`config.mk`:
```
export PLATFORM = ihp-sg13g2
export DESIGN_NAME = fifo_controller_flat
export DESIGN_NICKNAME = d
export VERILOG_FILES = /design/src/rtl/fifo_controller_if.sv /design/src/rtl/fifo_controller.sv /design/src/flat_wrapper.sv
export SDC_FILE = /design/constraint.sdc
export NUM_CORES = 1
export LEC_CHECK = 0
export ABC_AREA = 1
export BUFFER_PORTS_ARGS = -buffer_cell sg13g2_buf_2
export CORE_AREA = 22 22 85 88
export CTS_CLUSTER_SIZE = 7
export DETAILED_ROUTE_END_ITERATION = 10
export DIE_AREA = 0 0 107 110
export PLACE_DENSITY_LB_ADDON = 0.12
export SKIP_LAST_GASP = 1
export SYNTH_ARGS = -nofsm -noshare
export SYNTH_HDL_FRONTEND = slang
export SYNTH_SLANG_ARGS = --single-unit
```
`constraint.sdc`:
```
create_clock -name clk -period 2.6 [get_ports clk]
set_clock_uncertainty 0.1 [all_clocks]
set_input_delay 0.52 -clock clk [delete_from_list [all_inputs] [get_ports clk]]
set_output_delay 0.52 -clock clk [all_outputs]
set_load 0.02 [all_outputs]
```
`src/rtl/fifo_controller_if.sv`:
```
// fifo_controller_if: groups the request/enable/status signals between the
// producer/consumer logic (master) and the FIFO pointer controller (slave).
//   master drives : wr_req, rd_req, flush, clr_err
//   master sees   : wr_en, wr_addr, rd_en, rd_addr, rd_valid,
//                   full, empty, almost_full, almost_empty, count,
//                   overflow, underflow
// A is the RAM address width; depth is 2^A and count is A+1 bits wide.
interface fifo_controller_if #(
  parameter int A = 4
);
  logic         wr_req;
  logic         rd_req;
  logic         flush;
  logic         clr_err;
  logic         wr_en;
  logic [A-1:0] wr_addr;
  logic         rd_en;
  logic [A-1:0] rd_addr;
  logic         rd_valid;
  logic         full;
  logic         empty;
  logic         almost_full;
  logic         almost_empty;
  logic [A:0]   count;
  logic         overflow;
  logic         underflow;

  modport master (
    output wr_req, rd_req, flush, clr_err,
    input  wr_en, wr_addr, rd_en, rd_addr, rd_valid,
           full, empty, almost_full, almost_empty, count,
           overflow, underflow
  );

  modport slave (
    input  wr_req, rd_req, flush, clr_err,
    output wr_en, wr_addr, rd_en, rd_addr, rd_valid,
           full, empty, almost_full, almost_empty, count,
           overflow, underflow
  );
endinterface

```
`src/rtl/fifo_controller.sv`:
```
// fifo_controller: single-clock FIFO pointer controller for an external
// 2^A-entry dual-port RAM with a synchronous read port.
// Ports:
//   clk  - clock, all state updates on the rising edge
//   rst  - synchronous active-high reset (highest priority)
//   bus  - fifo_controller_if.slave: requests in; RAM enables/addresses,
//          read-data-valid, occupancy, status flags and sticky errors out
// Parameters:
//   A        - address width; pointers are A+1 bits, MSB is the wrap bit
//   AF_LEVEL - almost_full when count >= AF_LEVEL (1..2^A)
//   AE_LEVEL - almost_empty when count <= AE_LEVEL (0..2^A-1)
module fifo_controller #(
  parameter int A        = 4,
  parameter int AF_LEVEL = (2 ** A) - 1,
  parameter int AE_LEVEL = 1
) (
  input logic               clk,
  input logic               rst,
  fifo_controller_if.slave  bus
);

  localparam logic [A:0] AF_L = (A + 1)'(AF_LEVEL);
  localparam logic [A:0] AE_L = (A + 1)'(AE_LEVEL);

  logic [A:0] wptr;
  logic [A:0] rptr;
  logic       rd_valid_q;
  logic       overflow_q;
  logic       underflow_q;

  logic       full_c;
  logic       empty_c;
  logic [A:0] count_c;
  logic       wr_en_c;
  logic       rd_en_c;
  logic       ovf_set;
  logic       udf_set;

  // Flags and count come from registered pointers only, so no request
  // ever reaches them combinationally; the equal-low-bits / different-MSB
  // test distinguishes full from empty.
  // NOTE: every always_comb output gets a value on every path (here all
  // are unconditional) so no latch can be inferred.
  always_comb begin
    empty_c = (wptr == rptr);
    full_c  = (wptr[A] != rptr[A]) && (wptr[A-1:0] == rptr[A-1:0]);
    count_c = wptr - rptr;
    wr_en_c = bus.wr_req & ~full_c  & ~bus.flush & ~rst;
    rd_en_c = bus.rd_req & ~empty_c & ~bus.flush & ~rst;
    ovf_set = bus.wr_req & full_c  & ~bus.flush;
    udf_set = bus.rd_req & empty_c & ~bus.flush;
  end

  // Pointers and read-valid. Flush and reset both collapse the FIFO to
  // empty at zero; rd_en is already masked by flush/rst, so rd_valid
  // naturally drops to 0 after either.
  // NOTE: sequential state uses non-blocking assignments so every register
  // samples pre-edge values, matching the hardware.
  // NOTE: the RAM contents themselves are never reset; zeroing the pointers
  // makes every stale entry unreachable, which is all that is needed.
  always_ff @(posedge clk) begin
    if (rst || bus.flush) begin
      wptr       <= '0;
      rptr       <= '0;
      rd_valid_q <= 1'b0;
    end else begin
      wptr       <= wptr + (A + 1)'(wr_en_c);
      rptr       <= rptr + (A + 1)'(rd_en_c);
      rd_valid_q <= rd_en_c;
    end
  end

  // Sticky errors survive flush; clr_err clears them, but a set condition
  // in the same cycle wins because it is applied last.
  always_ff @(posedge clk) begin
    if (rst) begin
      overflow_q  <= 1'b0;
      underflow_q <= 1'b0;
    end else begin
      if (bus.clr_err) begin
        overflow_q  <= 1'b0;
        underflow_q <= 1'b0;
      end
      if (ovf_set) overflow_q  <= 1'b1;
      if (udf_set) underflow_q <= 1'b1;
    end
  end

  assign bus.wr_en        = wr_en_c;
  assign bus.rd_en        = rd_en_c;
  assign bus.wr_addr      = wptr[A-1:0];
  assign bus.rd_addr      = rptr[A-1:0];
  assign bus.rd_valid     = rd_valid_q;
  assign bus.full         = full_c;
  assign bus.empty        = empty_c;
  assign bus.count        = count_c;
  assign bus.almost_full  = (count_c >= AF_L);
  assign bus.almost_empty = (count_c <= AE_L);
  assign bus.overflow     = overflow_q;
  assign bus.underflow    = underflow_q;

endmodule

```
`src/flat_wrapper.sv`:
```
// flat-port wrapper written by rule: the top's interface ports become plain ports
module fifo_controller_flat 
#(
  parameter int A        = 4,
  parameter int AF_LEVEL = (2 ** A) - 1,
  parameter int AE_LEVEL = 1
)
  (clk, rst, bus_wr_req, bus_rd_req, bus_flush, bus_clr_err, bus_wr_en, bus_wr_addr, bus_rd_en, bus_rd_addr, bus_rd_valid, bus_full, bus_empty, bus_almost_full, bus_almost_empty, bus_count, bus_overflow, bus_underflow);
  fifo_controller_if #(.A(A)) bus_i ();
  input logic clk;
  input logic rst;
  input wire logic [$bits(bus_i.wr_req)-1:0] bus_wr_req;
  input wire logic [$bits(bus_i.rd_req)-1:0] bus_rd_req;
  input wire logic [$bits(bus_i.flush)-1:0] bus_flush;
  input wire logic [$bits(bus_i.clr_err)-1:0] bus_clr_err;
  output wire logic [$bits(bus_i.wr_en)-1:0] bus_wr_en;
  output wire logic [$bits(bus_i.wr_addr)-1:0] bus_wr_addr;
  output wire logic [$bits(bus_i.rd_en)-1:0] bus_rd_en;
  output wire logic [$bits(bus_i.rd_addr)-1:0] bus_rd_addr;
  output wire logic [$bits(bus_i.rd_valid)-1:0] bus_rd_valid;
  output wire logic [$bits(bus_i.full)-1:0] bus_full;
  output wire logic [$bits(bus_i.empty)-1:0] bus_empty;
  output wire logic [$bits(bus_i.almost_full)-1:0] bus_almost_full;
  output wire logic [$bits(bus_i.almost_empty)-1:0] bus_almost_empty;
  output wire logic [$bits(bus_i.count)-1:0] bus_count;
  output wire logic [$bits(bus_i.overflow)-1:0] bus_overflow;
  output wire logic [$bits(bus_i.underflow)-1:0] bus_underflow;
  assign bus_i.wr_req = bus_wr_req;
  assign bus_i.rd_req = bus_rd_req;
  assign bus_i.flush = bus_flush;
  assign bus_i.clr_err = bus_clr_err;
  assign bus_wr_en = bus_i.wr_en;
  assign bus_wr_addr = bus_i.wr_addr;
  assign bus_rd_en = bus_i.rd_en;
  assign bus_rd_addr = bus_i.rd_addr;
  assign bus_rd_valid = bus_i.rd_valid;
  assign bus_full = bus_i.full;
  assign bus_empty = bus_i.empty;
  assign bus_almost_full = bus_i.almost_full;
  assign bus_almost_empty = bus_i.almost_empty;
  assign bus_count = bus_i.count;
  assign bus_overflow = bus_i.overflow;
  assign bus_underflow = bus_i.underflow;
  fifo_controller #(.A(A), .AF_LEVEL(AF_LEVEL), .AE_LEVEL(AE_LEVEL)) u_core (.clk(clk), .rst(rst), .bus(bus_i));
endmodule
```
After elaboration in Yosys (flattened, before gate mapping)
Cells that the tools add are included.
- add/sub/neg operators: 3
- order comparisons: 2
- eq/ne operators: 3
- muxes and demuxes: 3
- bitwise operators: 14
- reductions and logical operators: 4
- operators by type and width (operator ; count):
    adder 5 x 1 -> 5 bit ; 2
    bitwise AND 1 bit ; 10
    equality test 5 bit ; 1
    >= comparator 5 x 4 -> 1 bit, second input constant ; 1
    <= comparator 5 x 1 -> 1 bit, second input constant ; 1
    subtractor 5 bit ; 1
    equality test 4 bit ; 1
    inverter 1 bit ; 4
    nonzero test 2 bit ; 2
    2-to-1 mux 1 bit ; 3
    logical AND 1 bit ; 1
    logical OR 1 bit ; 1
    != test 1 bit ; 1
- register bits after elaboration: 13
- bits of input ports: 6
- output and inout bits: 22
- logic and storage cells: 34

Depth between registers and ports, before layout
Gate-level depths: netlist of the first run.
- word-level depth: 7
- gate-level depth with buffers: 9

Worst setup path before layout of the first run
OpenSTA, ideal clock, no wires.
- path kind: reg2out
- start: register u_core.rptr[1]
- end: output bus_almost_empty
- arrival time: 1121 ps
- slack: 859 ps
- stages on the path, launching flop included: 7
- cells stage by stage: dfrbpq_1 xnor2_1 a21oi_1 nor2_1 nor2_1 xnor2_1 nor4_1
- word-level cells in the longest chain between the ends: 2
- ends and longest elaborated chain (element ; line ; source):
    from (decl) ; fifo_controller.sv:26 ; logic [A:0] rptr;
    from (signal assigned) ; fifo_controller.sv:68 ; rptr <= rptr + (A + 1)'(rd_en_c);
    subtractor 5 bit ; fifo_controller.sv:47 ; count_c = wptr - rptr;
    via bus_count[4] ; flat_wrapper.sv:25 ; output wire logic [$bits(bus_i.count)-1:0] bus_count;
    <= comparator 5 x 1 -> 1 bit ; fifo_controller.sv:98 ; assign bus.almost_empty = (count_c <= AE_L);
    to (decl) ; flat_wrapper.sv:24 ; output wire logic [$bits(bus_i.almost_empty)-1:0] bus_almost_empty;
The timed path passes the listed nets, and every way through them passes these cells.

Worst setup path in the final report of the first run
- start: register u_core.rptr[1]
- end: output bus_almost_empty
- word-level cells in the longest chain between the ends: 2
- ends and longest elaborated chain (element ; line):
    subtractor 5 bit ; fifo_controller.sv:47
    <= comparator 5 x 1 -> 1 bit ; fifo_controller.sv:98
No other way between the ends.

==> results of run 1 <==
==> logic make-up (layout without fill, tap and decap cells) <==
logic type             after synthesis  count (layout)  share of synthesized area
other                                1              13                   0.004808
AO/OA/AOI/OAI                        9               9                    0.05649
AND/OR/NAND/NOR                     52              52                     0.3269
buffers and inverters               25              48                     0.1034
flip-flops                          13              13                     0.4219
XOR/XNOR                             9               9                    0.08654
==> routing by layer <==
metal,share of wire,GRT usage,vias up
Metal5,0,0,-
Metal4,0.0038,0,0
Metal3,0.41,0.05287,6
Metal2,0.58,0.09641,289
Metal1,-,-,400
==> critical path: stages (launching register included) <==
cell      delay, ns
dfrbpq_1       0.25
xnor2_1        0.16
a21oi_1        0.15
a21oi_1        0.10
nor2_1         0.05
xnor2_1        0.13
nor4_1         0.15
buf_2          0.15
==> metrics by stage <==
stage                     hold WS (ns)  utilization  cells  power [mW]
after global placement          0.1954       0.4414    140      0.2929
after CTS                       0.2302       0.4495    144      0.3546
after detailed placement        0.2092       0.4414    140      0.2931
final                           0.2205       0.4495    144      0.3509
after floorplan                 0.2100            -    121      0.2865
after global routing            0.2533       0.4495    144      0.3625
==> area by class of cell <==
type	instances	area [sq um]	area share
clock inverter	1	5.443	0.002997
inverter	17	97.98	0.05395
multi-input combinational	70	709.4	0.3906
timing repair buffer	27	244.9	0.1349
tie	13	94.35	0.05195
sequential	13	636.9	0.3506
clock buffer	3	27.22	0.01499
==> how the worst max path moves through the flow <==
stage	cells after the start	to	slack, ns
after floorplan	6	bus_almost_empty	0.86
after global placement	7	bus_rd_en	0.90
after detailed placement	7	bus_rd_en	0.86
after CTS	7	bus_almost_empty	0.63
after global routing	7	bus_almost_empty	0.47
final	7	bus_almost_empty	0.66
==> power groups by stage <==
| stage | Clock (mW) | Combinational, mW | Sequential, mW |
|---|---|---|---|
| floorplan | 0 | 0.0107 | 0.276 |
| CTS | 0.0679 | 0.0176 | 0.269 |
| finish | 0.0636 | 0.0177 | 0.270 |
| global route | 0.0742 | 0.0197 | 0.269 |
| global placement | 0 | 0.0175 | 0.275 |
| detailed placement | 0 | 0.0176 | 0.275 |
==> cell usage after synthesis (all sizes together), types with 2 or more instances <==
library cell   n  area share
dfrbpq        13        0.42
nand3          4       0.024
nor3           8       0.058
o21ai          6       0.036
xor2           3       0.029
xnor2          6       0.058
nand2b         5       0.037
nor2          15       0.077
a21oi          2       0.012
nand2         12       0.070
buf            8       0.038
inv           17       0.065
nor2b          6       0.046
==> flip-flops by register name (all words and copies together) (netlist names) <==
signal	cells
u_core.bus.rd_valid	1
u_core.wptr	5
u_core.rptr	5
u_core.bus.overflow	1
u_core.bus.underflow	1
==> impl_metrics.toml, run 1 <==
[yosys]
ys_seq_area_frac = 0.4219
synth_area_sq_mm = 0.001510
netlist_instances = 109
yosys_warnings = 1
ys_ff_latch = 13
yosysUniqueCellTypes = 23
synth.avg_cell_area_sq_um = 13.85
synth-main-ff-cell = "dfrbpq_1"

[finish]
nNetsFinal = 151
fillers = 276
syn_to_final_growth_pct = 20.31
most-common-layout-cells = "buf_2 (30), inv_1 (17), nor2_1 (13), dfrbpq_1 (13), tiehi (13)"
drive_above_1_share = 0.3194
mostFrequentLayoutCell = "buf_2"
num_antenna_cells = 0
finalInstanceArea_sq_mm = 0.001816

[power]
clkPwrFrac = 0.181
switchingPower_mw = 0.05032
pwr_density_cell_mw_per_mm2 = 193.2
p_int_mw = 0.3004
swShare = 0.1434
combinationalPowerShare = 0.050
seqPwrFrac = 0.768
p_leak_nw = 141.7
max-vdd-ir-drop_uv = 848.5

[floorplan]
nWellTaps = 0
die_x_um = 107
dieHeight_um = 110
rows = 17
coreArea_sq_mm = 0.004041
ioPinCount = 28
die_area_sq_mm = 0.01177
start_util = 0.3736

[drt]
vias = 695
drt-total-wl_mm = 2.862
drc_errors = 0
drtIter0Drc = 24
drt_pass1_iterations = 4
wl_metal3_mm = 1.183
wl_metal4_um = 11
routed_via_density = 4.826
avgRoutedWirePerCell_um = 19.88
wl_metal2_mm = 1.666
ant_nets = 0

[sta]
finalHoldViolations = 0
slew_headroom = 0.9311
fin_crit_sh = 0.7469
drv_slew = 0
tns_ns = 0
setup_violations = 0
drv_fanout = 0
worst_slack_ns = 0.6580
rsz0062_at_grt = "false"
max_freq_mhz = 514.9
layout_min_cycle_time_ns = 1.942
worst_slew_pin_slew_ns = 0.1728

[clock_tree]
cts-resized-gates = 0
cts_buffers = 3
cts.sinks = 13
cts_buffer_depth = 2
clockRootBuffer = "buf_2"
cts_max_level = 1
postCtsSetupRepairBufs = 0
cts_tree = "built"
clk_latency_ns = 0.17
clkTransAtPathRegs_ns = 0.07
cts_hold_buf = 0

[placement]
dp_hpwl_mm = 2.511
placed_area_sq_mm = 0.001784
io_buffers = 27
place_congestion = 0.5072
place_ws_ns = 0.8596

[critical_path]
path_class = "reg2out"
r2r_end = "u_core.wptr[4]$_SDFF_PP0_"
ff2ff_path_depth = 9
cp_max_fo = 5
startpoint = "u_core.rptr[1]$_SDFF_PP0_"
crit_path_end_kind = "primary output"
timing.rr.start = "u_core.rptr[3]$_SDFF_PP0_"
crit_required_ns = 1.98
critPathLaunchType = "flop"
regToRegSetupSlack_ns = 1.24
worstPathArrival_ns = 1.32

[global_route]
grt_pass1_vias = 714
grt_overflow = 0
grt_pass1_wl_mm = 4.593
grt_use_total = 0.03612
grt_max_degree = 9
antenna_found_initial = 0

[worst_hold_path]
min_from = "u_core.bus.overflow$_SDFFE_PP0P_"
holdPathStages = 2
hold_end = "u_core.bus.overflow$_SDFFE_PP0P_"
hold_path.class = "reg2reg"

[run_status]
status = "completed"

[job]
drv_cap = 0
(Power assumes the default switching activity.)
==> run 2: changes to the inputs <==
clock period = 1.75 ns   (was 2.6 ns; I/O delays follow)
==> run 2 against run 1 <==
Global-route usage hardly changed. Core utilization is 1.3 points higher. Sequential power is 49% higher. Largest power group unchanged.
==> impl_metrics.toml, run 2 (same netlist as run 1, synthesis figures left out) <==
[drt]
vias = 711
avgRoutedWirePerCell_um = 19.72
drt_pass1_iterations = 4
drt-total-wl_mm = 2.918
wl_metal2_mm = 1.683
drtIter0Drc = 28
wl_metal3_mm = 1.230
ant_nets = 0
routed_via_density = 4.804
wl_metal4_um = 5
drc_errors = 0

[floorplan]
rows = 17
ioPinCount = 28
die_x_um = 107
dieHeight_um = 110
coreArea_sq_mm = 0.004041
start_util = 0.3736
nWellTaps = 0
die_area_sq_mm = 0.01177

[finish]
fillers = 267
nNetsFinal = 155
post-route-util = 0.4630
num_antenna_cells = 0
syn_to_final_growth_pct = 23.92
mostFrequentLayoutCell = "buf_2"
layout.cells.non_filler = 148
finalInstanceArea_sq_mm = 0.001871
top_regs = "u_core.rptr: 5 flops, u_core.wptr: 5 flops"
most-common-layout-cells = "buf_2 (30), inv_1 (17), nor2_1 (13), tiehi (13), dfrbpq_1 (8)"
drive_above_1_share = 0.3581

[sta]
worst_slew_pin_slew_ns = 0.1730
hold_ws_ns = 0.2156
max_freq_mhz = 606.7
setup_violations = 0
fin_crit_sh = 0.9418
drv_fanout = 0
rsz0062_at_grt = "true"
drv_slew = 0
finalHoldViolations = 0
layout_min_cycle_time_ns = 1.648
slew_headroom = 0.9310
worst_slack_ns = 0.1018
tns_ns = 0

[critical_path]
cp.depth = 7
critPathLaunchType = "flop"
crit_family = "XOR/XNOR gates"
ff2ff_path_depth = 8
cp_max_fo = 4
max_stage_delay_ns = 0.24
crit_chain = "xnor2_1 > a21oi_2 > nor2_1 > nor2_1 > xnor2_1 > nor4_2 > buf_2"
worstPathArrival_ns = 1.20
path_class = "reg2out"
crit_path_end_kind = "primary output"
critPathSlowestCell = "dfrbpq_1"
crit_required_ns = 1.30
path_buf_inv = 1

[clock_tree]
cts_max_level = 1
cts_buffer_depth = 2
cts_buffers = 3
clk_latency_ns = 0.17
cts_tree = "built"
cts.sinks = 13
cts_hold_buf = 0
clockRootBuffer = "buf_2"
clkTransAtPathRegs_ns = 0.08

[global_route]
grt_pass1_vias = 752
grt_max_degree = 9
grt_overflow = 0
metal4_usage = 0
grt-busiest-layer = "Metal2"
grt_util_metal2 = 0.09232
grt_use_metal3 = 0.05478
grt_use_total = 0.03576
grt_pass1_wl_mm = 4.615
antenna_found_initial = 0

[placement]
placed_area_sq_mm = 0.001784
io_buffers = 27
place_ws_ns = 0.2037
place_congestion = 0.5104
dp_hpwl_mm = 2.486
place_inst = 140

[run_status]
status = "completed"

[power]
max-vdd-ir-drop_uv = 1490
p_leak_nw = 140.4
swShare = 0.1485
seqPwrFrac = 0.763
switchingPower_mw = 0.07792
p_int_mw = 0.4467
clkPwrFrac = 0.186
pwr_density_cell_mw_per_mm2 = 280.5
combinationalPowerShare = 0.051
finalPower_mw = 0.5248

[job]
drv_cap = 0

[worst_hold_path]
hold_path.class = "reg2reg"
holdPathStages = 2
-- run 2: cell type report --
type | count | area [sq um] | area share
tie cells | 13 | 94.35 | 0.05044
clock buffers | 3 | 27.22 | 0.01455
repair buffers | 31 | 274.0 | 0.1465
inverters | 17 | 97.98 | 0.05238
clock inverters | 1 | 5.443 | 0.002910
multi-input cells | 70 | 725.8 | 0.3880
flip-flops and latches | 13 | 645.9 | 0.3453
-- run 2: worst register-to-register path, stage delays in order (launching register included) --
cell      delay [ns]
dfrbpq_1        0.23
xor2_1          0.16
inv_1           0.10
nand2_2         0.06
nand3_1         0.14
nor3_2          0.17
nand2_2         0.09
nand2b_2        0.04
nor2b_2         0.09
-- run 2: final timing paths --
| path | to | slack [ns] | from |
|---|---|---|---|
| worst max-delay path | bus_almost_empty | 0.10 | u_core.wptr[1]$_SDFF_PP0_ |
| worst max register to register | u_core.rptr[4]$_SDFF_PP0_ | 0.48 | u_core.rptr[4]$_SDFF_PP0_ |
| worst min register to register | u_core.bus.overflow$_SDFFE_PP0P_ | 0.22 | u_core.bus.overflow$_SDFFE_PP0P_ |
| worst min-delay path | u_core.bus.overflow$_SDFFE_PP0P_ | 0.22 | u_core.bus.overflow$_SDFFE_PP0P_ |
-- run 2: repair_timing --
action                                  CTS  global route
resized for setup                         1             6
endpoints found under the setup margin    1             2
setup buffers                             0             4
pin swaps                                 0             4
hold endpoints to repair                  0             0
-- run 2: power by group through the flow --
stage	sequential [mW]	combinational, mW	clock, mW
6_report	0.401	0.0266	0.0975
5_1_grt	0.399	0.0297	0.116
4_1_cts	0.399	0.0264	0.105
3_5_place_dp	0.409	0.0264	0
2_1_floorplan	0.410	0.0158	0
3_3_place_gp	0.409	0.0263	0
-- run 2: per-layer routing --
layer   part of all wire  up-vias
Metal5                 0        -
Metal4            0.0017        0
Metal3              0.42        2
Metal2              0.58      306
Metal1                 -      403
==> run 3: changes to the inputs <==
PLACE_DENSITY = 0.76   (was unset)
PLACE_DENSITY_LB_ADDON = unset   (was 0.12)
clock period = 1.3 ns   (was 1.75 ns; I/O delays follow)
==> run 3 against run 2 <==
The flow now finishes with violations (negative setup slack). Core utilization rose by 7.9 points. Wire length rose by 18%. Cell area rose by 17%. Die area did not move. Largest cell class unchanged.
==> impl_metrics.toml, run 3 (same netlist as run 1, synthesis figures left out) <==
[power]
clkPwrFrac = 0.184
finalPower_mw = 0.7126
max-vdd-ir-drop_uv = 4263
seqPwrFrac = 0.757
p_leak_nw = 127.9
pwr_density_cell_mw_per_mm2 = 325.6
swShare = 0.1506
p_int_mw = 0.6051
combinationalPowerShare = 0.059
switchingPower_mw = 0.1073

[critical_path]
timing.rr.start = "u_core.wptr[1]$_SDFF_PP0_"
crit_chain = "xnor2_1 > a21oi_2 > xor2_1 > inv_2 > and3_1 > a21o_1 > buf_2"
r2r_end = "u_core.wptr[4]$_SDFF_PP0_"
startpoint = "u_core.rptr[1]$_SDFF_PP0_"
regToRegSetupSlack_ns = -0.05
crit_path_end_kind = "primary output"
max_stage_delay_ns = 0.22
crit_required_ns = 0.94
cp_max_fo = 3
critPathSlowestCell = "dfrbpq_2"
ff2ff_path_depth = 11
worstPathArrival_ns = 1.14
endpoint = "bus_almost_full"
path_class = "reg2out"
critPathLaunchType = "flop"

[sta]
finalHoldViolations = 0
worst_slew_pin_slew_ns = 0.1762
slew_headroom = 0.9297
max_freq_mhz = 665.0
setup_violations = 11
rsz0062_at_grt = "true"
drv_fanout = 0
worst_slack_ns = -0.2038
tns_ns = -1.075
layout_min_cycle_time_ns = 1.504
drv_slew = 0
fin_crit_sh = 1.157

[floorplan]
coreArea_sq_mm = 0.004041
start_util = 0.3736
die_area_sq_mm = 0.01177
nWellTaps = 0
rows = 17
dieHeight_um = 110
die_x_um = 107
ioPinCount = 28

[finish]
mostFrequentLayoutCell = "buf_2"
top_regs = "u_core.rptr: 5 flops, u_core.wptr: 5 flops"
nNetsFinal = 182
syn_to_final_growth_pct = 44.95
fillers = 242
drive_above_1_share = 0.4000
most-common-layout-cells = "buf_2 (29), buf_1 (27), inv_1 (13), tiehi (13), nor2_1 (9)"
num_antenna_cells = 0

[global_route]
grt_pass1_vias = 836
grt_overflow = 0
grt_use_total = 0.04187
antenna_found_initial = 0
grt_max_degree = 8
grt_pass1_wl_mm = 5.335

[clock_tree]
cts_hold_buf = 0
cts_buffers = 3
clockRootBuffer = "buf_2"
clk_latency_ns = 0.17
clkTransAtPathRegs_ns = 0.08
cts_max_level = 1
cts_buffer_depth = 2
cts.sinks = 13
cts_tree = "built"

[drt]
avgRoutedWirePerCell_um = 19.75
vias = 835
ant_nets = 0
drtIter0Drc = 48
drc_errors = 0
routed_via_density = 4.771
wl_metal3_mm = 1.411
wl_metal2_mm = 1.843
drt-total-wl_mm = 3.456
drt_pass1_iterations = 4
wl_metal4_um = 201

[placement]
dp_hpwl_mm = 2.743
io_buffers = 27
place_congestion = 0.5317

[worst_hold_path]
holdPathStages = 2
hold_path.class = "in2reg"

[run_status]
violations = "negative setup slack"
status = "complete, but fails checks"

[job]
drv_cap = 0
[run 3: power by group through the flow]
stage	Sequential [mW]	Combinational (mW)	Clock (mW)
floorplan	0.552	0.0215	0
global placement	0.551	0.0378	0
detailed placement	0.551	0.0384	0
CTS	0.540	0.0410	0.132
global route	0.537	0.0467	0.148
finish	0.539	0.0423	0.131
[run 3: cell type report]
class,instances,area (sq um),area share
Clock inverter,1,5.443,0.002488
Tie cell,13,94.35,0.04312
Clock buffer,3,27.22,0.01244
Inverter,17,105.2,0.04809
Sequential cell,13,649.6,0.2968
Timing Repair Buffer,58,549.8,0.2512
Multi-Input combinational cell,70,756.6,0.3458
[run 3: worst max-delay path, delay by kind of cell (launching register included)]
family | cells | cell delay (ns)
flip-flops | 1 | 0.22
AND/OR/NAND/NOR | 1 | 0.12
buffers and inverters | 2 | 0.16
XOR/XNOR | 2 | 0.24
AO/OA/AOI/OAI | 2 | 0.23
[run 3: repair_timing]
action                                  4_1_cts  5_1_grt
setup buffers                                12        3
cloned                                        0        0
endpoints found under the setup margin        9       19
pin swaps                                     9        3
resized for setup                            19        5
endpoints found under the hold margin         0        0
[run 3: per-layer routing]
layer	share of wire	track usage
Metal5	0	0
Metal4	0.058	0
Metal3	0.41	0.05796
Metal2	0.53	0.1160
[run 3: metrics by stage]
step	hold WS (ns)	instance area (sq um)	setup WS, ns	cells	util
floorplan	0.2052	1617	-0.06058	121	-
global placement	0.1888	1921	0.02287	156	0.4755
detailed placement	0.2155	1921	-0.01049	156	0.4755
CTS	0.1332	2145	-0.1765	172	0.5308
global route	0.1360	2188	-0.3015	175	0.5415
finish	0.1440	2188	-0.2038	175	0.5415
[run 3: worst min-delay path by stage]
stage / from / endpoint
after global routing: bus_clr_err / u_core.bus.underflow$_SDFFE_PP0P_
after floorplan: u_core.wptr[1]$_SDFF_PP0_ / u_core.wptr[1]$_SDFF_PP0_
after detailed placement: u_core.bus.underflow$_SDFFE_PP0P_ / u_core.bus.underflow$_SDFFE_PP0P_
after global placement: u_core.bus.overflow$_SDFFE_PP0P_ / u_core.bus.overflow$_SDFFE_PP0P_
after CTS: bus_clr_err / u_core.bus.underflow$_SDFFE_PP0P_
final: bus_clr_err / u_core.bus.underflow$_SDFFE_PP0P_
